[config.mk]
export PLATFORM = asap7
export DESIGN_NAME = act_sched
export DESIGN_NICKNAME = d
export VERILOG_FILES = /design/src/rtl/act_sched_pkg.sv /design/src/rtl/act_sched_rr.sv /design/src/rtl/act_sched.sv
export SDC_FILE = /design/constraint.sdc
export NUM_CORES = 1
export LEC_CHECK = 0
export ABC_AREA = 1
export ABC_CLOCK_PERIOD_IN_PS = 178
export BUFFER_PORTS_ARGS = -buffer_cell BUFx2_ASAP7_75t_R
export CAP_MARGIN = 40
export CORE_AREA = 1 1 6.8 7
export CORNER = BC
export CTS_CLUSTER_SIZE = 30
export DETAILED_ROUTE_END_ITERATION = 16
export DIE_AREA = 0 0 7.8 8
export PLACE_DENSITY = 0.74
export SLEW_MARGIN = 5
export SYNTH_ARGS = -nofsm -noshare
export SYNTH_HDL_FRONTEND = slang
export SYNTH_SLANG_ARGS = --single-unit
[constraint.sdc]
# times in ps, capacitances in fF
create_clock -name clk -period 178 [get_ports clk]
set_input_delay 8.9 -clock clk [delete_from_list [all_inputs] [get_ports clk]]
set_output_delay 8.9 -clock clk [all_outputs]
set_load 0.5 [all_outputs]
[src/rtl/act_sched_pkg.sv]
// Shared definitions for the ReLU activation-unit scheduler: state encoding,
// source-select codes and cfgdat field layout.
package act_sched_pkg;

   typedef enum logic [1:0] {
      IDLE  = 2'd0,
      CAPT  = 2'd1,
      TURN  = 2'd2,
      DRIVE = 2'd3
   } state_t;

   localparam logic [1:0] SEL_NONE = 2'b00;
   localparam logic [1:0] SEL_ACT1 = 2'b10;
   localparam logic [1:0] SEL_ACT2 = 2'b11;

   localparam int CFG_SEL_LSB = 0;
   localparam int CFG_OE_LSB  = 2;

   function automatic logic [1:0] sel_code(input logic s);
      return s ? SEL_ACT2 : SEL_ACT1;
   endfunction

   function automatic logic [1:0] grant_vec(input logic w);
      return w ? 2'b10 : 2'b01;
   endfunction

   function automatic logic [3:0] cfg_word(input logic [1:0] sel, input logic [1:0] oe);
      logic [3:0] c;
      c = '0;
      c[CFG_SEL_LSB +: 2] = sel;
      c[CFG_OE_LSB +: 2]  = oe;
      return c;
   endfunction

endpackage

[src/rtl/act_sched_rr.sv]
// Two-way round-robin arbiter; the priority pointer p lives in the parent.
module act_sched_rr
   import act_sched_pkg::*;
(
   input  logic [1:0] req,
   input  logic       p,
   output logic [1:0] win
);

   always_comb begin
      win = 2'b00;
      if (req == 2'b11) win = grant_vec(p);
      else              win = req;
   end

endmodule

[src/rtl/act_sched.sv]
// act_sched: arbitrates two requesters onto the shared ReLU unit (capture, turnaround, drive).
// Build option ACT_SCHED_TURN_EN inserts the bus-turnaround cycle between capture and drive.
module act_sched
   import act_sched_pkg::*;
#(
   parameter int HOLD = 1,
   parameter int CW   = 4
) (
   input  logic       clk,
   input  logic       rst,
   input  logic [1:0] req,
   input  logic [1:0] src,
   input  logic [3:0] dst,
   output logic [1:0] gnt,
   output logic [1:0] done,
   output logic       busy,
   output logic [3:0] cfgdat,
   output logic       rtm_en
);

   localparam logic [CW-1:0] CNT_LOAD      = CW'(HOLD - 1);
   localparam logic          LAST_ON_ENTRY = (HOLD == 1);

   state_t        state;
   logic          p;
   logic          w;
   logic [1:0]    win;
   logic [1:0]    dst_w;
   logic [1:0]    dst_q;
   logic [CW-1:0] cnt;

   act_sched_rr u_rr (
      .req (req),
      .p   (p),
      .win (win)
   );

   assign dst_w = w ? dst[3:2] : dst[1:0];

`ifndef ACT_SCHED_TURN_EN
   logic [1:0] dst_win;
   assign dst_win = win[1] ? dst[3:2] : dst[1:0];
`endif

   // Outputs are computed for the state being entered, so every one is a flop.
   always_ff @(posedge clk or negedge rst) begin
      if (!rst) begin
         state  <= IDLE;
         p      <= 1'b0;
         w      <= 1'b0;
         dst_q  <= 2'b00;
         cnt    <= '0;
         gnt    <= 2'b00;
         done   <= 2'b00;
         busy   <= 1'b0;
         cfgdat <= 4'b0000;
         rtm_en <= 1'b0;
      end else begin
         gnt    <= 2'b00;
         done   <= 2'b00;
         cfgdat <= 4'b0000;
         rtm_en <= 1'b0;
         case (state)
            IDLE: begin
               busy <= 1'b0;
               if (|req) begin
                  state  <= CAPT;
                  w      <= win[1];
                  p      <= ~win[1];
                  gnt    <= win;
                  busy   <= 1'b1;
                  cfgdat <= cfg_word(sel_code(src[win[1]]), 2'b00);
                  rtm_en <= 1'b1;
`ifndef ACT_SCHED_TURN_EN
                  if (dst_win == 2'b00) done <= win;
`endif
               end
            end
            CAPT: begin
               dst_q <= dst_w;
`ifdef ACT_SCHED_TURN_EN
               state <= TURN;
               if (dst_w == 2'b00) done <= grant_vec(w);
`else
               if (dst_w == 2'b00) begin
                  state <= IDLE;
                  busy  <= 1'b0;
               end else begin
                  state  <= DRIVE;
                  cnt    <= CNT_LOAD;
                  cfgdat <= cfg_word(SEL_NONE, dst_w);
                  if (LAST_ON_ENTRY) done <= grant_vec(w);
               end
`endif
            end
            TURN: begin
               if (dst_q == 2'b00) begin
                  state <= IDLE;
                  busy  <= 1'b0;
               end else begin
                  state  <= DRIVE;
                  cnt    <= CNT_LOAD;
                  cfgdat <= cfg_word(SEL_NONE, dst_q);
                  if (LAST_ON_ENTRY) done <= grant_vec(w);
               end
            end
            DRIVE: begin
               if (cnt == '0) begin
                  state <= IDLE;
                  busy  <= 1'b0;
               end else begin
                  cnt    <= cnt - 1'b1;
                  cfgdat <= cfg_word(SEL_NONE, dst_q);
                  if (cnt == CW'(1)) done <= grant_vec(w);
               end
            end
            default: state <= IDLE;
         endcase
      end
   end

endmodule

-- Word-level counts from Yosys, hierarchy flattened
Index checks and enable logic that the tools add are counted.
W data, S select, Z words.
- $add $sub $neg: 1
- magnitude comparators: 1
- equal/unequal tests: 12
- muxes and demuxes: 37
- bitwise gates (word level): 1
- reduce and logical (&&, ||, !) cells: 11
- operators by type and width (kind ; number):
    $mux W2 ; 18
    $mux W4 ; 6
    $pmux W2 S4 ; 2
    $pmux W4 S4 ; 1
    $ne A2 B2 Y1 const B ; 7
    $pmux W4 S3 ; 1
    $logic_not A2 Y1 ; 4
    $mux W1 ; 8
    $eq A2 B2 Y1 const B ; 3
    $eq A4 B1 Y1 const B ; 1
    $logic_not A4 Y1 ; 1
    $pmux W1 S4 ; 1
    $reduce_and A2 Y1 ; 2
    $reduce_and A4 Y1 ; 1
    $sub A4 B1 Y4 const B ; 1
    $reduce_and A3 Y1 ; 1
    $reduce_bool A3 Y1 ; 1
    $eq A2 B1 Y1 const B ; 1
    $lt A1 B2 Y1 const B ; 1
    $reduce_or A2 Y1 ; 1
    $not A1 Y1 ; 1
- flip-flop bits (word level): 20
- bits of input ports: 10
- logic and storage cells: 73

-- Longest topological paths before layout
- depth in word-level cells: 7
- depth in mapped cells: 7
- gate-level depth less buffers: 7

-- Cells and area by module
From an unflattened synthesis, not the netlist that was laid out.
- cell total of the unflattened synthesis: 122
- area, all modules: 17.029 µm²
- modules (own cells, without submodules) (module ; times used ; cells an instance ; area each (µm²) ; seq. area each (µm²)):
    act_sched ; 1 ; 117 ; 16.636 ; 7.203
    act_sched_rr ; 1 ; 5 ; 0.394 ; 0.000

-- Worst setup path before layout
OpenSTA, ideal clock, no wires.
- path kind: reg-to-reg
- start: reg state[0]
- end: reg cnt[0]
- arrival: 156.5 ps
- data required time: 162.9 ps
- slack: 6.4 ps
- stages on the path, launching flop included: 8
- path buffers: 0
- period minus slack after synthesis: 171.6 ps
- cells stage by stage: DFFASRHQNx1 > INVx1 > NOR2x1 > NAND2x1 > OAI21x1 > NOR2x2 > NAND3x1 > NAND2x1
- cells in the longest elaborated chain, start to end: 3
- RTL lines (item ; line ; RTL):
    from (decl) ; act_sched.sv:24 ; state_t state;
    from (signal assigned) ; act_sched.sv:48 ; state <= IDLE;
    from (signal assigned) ; act_sched.sv:67 ; state <= CAPT;
    from (signal assigned) ; act_sched.sv:86 ; state <= IDLE;
    $eq A2 B2 Y1 or $eq A2 B1 Y1 (tied branches) ; act_sched.sv:63 ; case (state)
    $ne A2 B2 Y1 (no line) or $reduce_bool A3 Y1 (tied branches) ; n/a ;
    $reduce_and A4 Y1 (no line) ; n/a ;
    to (signal assigned) ; act_sched.sv:112 ; cnt <= cnt - 1'b1;
    to (decl) ; act_sched.sv:30 ; logic [CW-1:0] cnt;
Parallel ways exist; a longest one is shown, timed or not.
A chain may end at the register's enable or synchronous reset.

-- Worst setup path after layout
- start: reg state[1]
- end: reg cnt[1]
The elaborated chain is that of the path after synthesis.

==> impl_results.md <==
* DIE AREA at 62.40 um2
* Setup violators final at 0
* Static leakage at 10.55 nW
* Avg Cell Area, Syn at 0.1377 um2
* Io pins at 20
* F_max at 5939 MHz
* Vias at 1117
* Clock slew at reported path FFs at 24 ps
* Die height at 8 um
* Post-synthesis sequential area ratio at 0.4471
* Detailed placement HPWL at 218 um
* Critical Path End Type: register
* Final Hold Vio Count at 0
* Vias in the first global route at 1164
* Fin crit share at 0.9460
* H-tree Lvls at 1
* Wire length per cell at 1.232 um
* Worst hold slack at 1.002 ps
* Slew HR at 0.8075
* Clk_skew at 2.917 ps
* Critical Path AT at 190 ps
* Synthesized cell area at 16.11 um2
* Share of flip-flops with an asynchronous set or reset after synthesis at 1.000
* Mapped Cells at 117
* Yosys cell types at 23
* Post-DRT Antenna Nets at 0
* Clock latency on the worst-skew pair at 33 ps
* Starting Density at 0.4964
* Ys flop type: DFFASRHQNx1
* N_diodes at 0
* Crit start category: register
* Synth top area share at 0.4471
* Top-count cell post-synth: INVx1
* DR iter-0 viols at 6
* Pin count of the biggest net entering global routing at 20
* Port Buffers at 19
* Hold crit path type: input port to asynchronous set/reset pin
* Reg2reg start: state[1]$_DFFE_PN0P_
* Final nets at 189
* RSZ-0062 raised after global routing: no
* First-pass GRT wire length at 471 um
* Routability cong. at 0.4832
* Synth top area cells: DFFASRHQNx1 (45%), OAI21x1 (9.4%), NAND2x1 (8.7%)
* Adder-cell share of the synthesized area at 0
* Run status: finished clean
* Reg-to-Reg End: cnt[1]$_DFFE_PN0P_
* CTS Buf Count at 3
* Drt drc at 0
* Area growth syn-to-layout at 33.12%
* Die extent in x at 7.800 um
* Worst reg2reg setup slack at 10 ps
* Routed WL at 271 um
* Vias/cell at 5.077
* Core area at 32.46 um2
* Maxcap violations at 0
* Post-synthesis simple-gate area fraction at 0.3050
* Max-slew violation count at 0
* Clk sink count at 19
* Largest family of logic cells by synthesized area: simple AND/OR/NAND/NOR gates
* Syn. warnings at 1
* VDD IR-drop max at 0.02332 V
* Drt pass-1 iters at 2
* Critical path class: register to register
* CTS root buffer: BUFx2
* Longest Clk Path Bufs at 2
* Final setup TNS at 0 ps
* CTS tree: done
* Crit Path Max Fanout at 8
* Critical Path RT at 199 ps
* GRT Resource Usage Total at 0.05831
* Final min period at 168.4 ps
* Tightest Pin Transition at 61.60 ps
* Global route overflow at 0
* Top cells by count, synth: INVx1 (24), DFFASRHQNx1 (19), NAND2x1 (16)
* Area leader, netlist: DFFASRHQNx1
* R2r worst-path depth at 8
* Yosys reg bits at 19
* Post-synthesis xor/xnor area fraction at 0
* Power Density at 44830 nW/um2
* Compound-Gate Fraction of Synth Area at 0.1511
* Fraction of layout cells with a size suffix above 1 at 0.3483
* Row cnt at 21
-- sequential cells by signal, indices dropped and copies added, names as in the netlist --
signal and cells:
dst_q 2, state 2, cnt 4, done 2, w 1, rtm_en 1
busy 1, cfgdat 3, p 1, gnt 2
-- metal layers --
layer  vias up  wire length, um  track usage
M7           -                0            0
M5           0               14      0.02252
M4          17               23      0.02100
M2         582               88       0.1166
M6           0                0            0
M1         458                -            -
M3          60              145       0.1246
-- power breakdown --
group	total [mW]	internal [mW]	switching, mW
registers	0.288	0.234	0.0547
logic	0.595	0.253	0.343
clock network	0.0777	0.0301	0.0476
-- cells in the final DEF (no fill, tap or decap), types with 2 or more instances in the layout --
| cell type | instances |
|---|---|
| BUFx2 | 33 |
| INVx1 | 24 |
| DFFASRHQNx1 | 19 |
| TIEHIx1 | 19 |
| NAND2x1 | 16 |
| OAI21x1 | 13 |
| BUFx3 | 11 |
| NOR2x1 | 8 |
| AO21x1 | 4 |
| NOR2x2 | 4 |
| AND2x2 | 4 |
| NAND3x1 | 4 |
| AND3x1 | 3 |
| OR4x1 | 3 |
| INVx2 | 2 |
| NAND3x2 | 2 |
| AOI21x1 | 2 |
-- layout make-up --
cell class	count	area (um2)
Timing Repair Buffer	41	3.222
Clock buffer	4	0.2916
Tap cell	42	1.225
Fill cell	155	11.01
Multi-Input combinational cell	67	7.348
Sequential cell	19	7.203
Inverter	28	1.327
Tie cell	19	0.8311
-- worst max-delay path: stages, from the launching register on --
cell and delay [ps]:
DFFASRHQNx1 55, BUFx3 19, NOR2x2 11, INVx3 10, AOI21x1 8, BUFx6f 19, INVx4 11, NAND3x1 9
NAND2x1 9
-- through the flow --
step	area, um2	worst slack, ps	cells	power (mW)	util
after floorplan	16.90	6.405	135	0.7373	-
after global placement	19.93	7.225	201	0.8380	0.6141
after detailed placement	19.93	2.226	201	0.8468	0.6141
after CTS	21.04	0.8184	216	0.9362	0.6482
after global routing	21.45	2.246	220	0.9980	0.6608
final	21.45	9.614	220	0.9614	0.6608
-- worst max path at each step --
stage                    startpoint            endpoint  slack, ps  cells after the start
2_1_floorplan  state[0]$_DFFE_PN0P_  cnt[0]$_DFFE_PN0P_          6                      7
3_3_place_gp   state[1]$_DFFE_PN0P_  cnt[1]$_DFFE_PN0P_          7                      7
3_5_place_dp   state[1]$_DFFE_PN0P_  cnt[0]$_DFFE_PN0P_          2                      7
4_1_cts        state[1]$_DFFE_PN0P_  cnt[0]$_DFFE_PN0P_        0.8                      7
5_1_grt        state[1]$_DFFE_PN0P_  cnt[0]$_DFFE_PN0P_          2                      7
6_report       state[1]$_DFFE_PN0P_  cnt[1]$_DFFE_PN0P_         10                      8
-- kinds of logic (layout without fill, tap and decap cells) --
| kind of cell | count (synthesis) | after routing |
|---|---|---|
| AND/OR/NAND/NOR | 45 | 45 |
| AO/OA/AOI/OAI | 22 | 22 |
| buffers and inverters | 30 | 73 |
| other | 1 | 19 |
| flip-flops | 19 | 19 |
-- repair_timing --
action                                  CTS  global route
setup buffers                             1             4
hold buffers                             10             0
endpoints found under the hold margin    22             0
endpoints found under the setup margin    1             4
resized for setup                         0             2
pin swaps                                 0             1
Note: power is estimated with default switching activity, not from simulation.
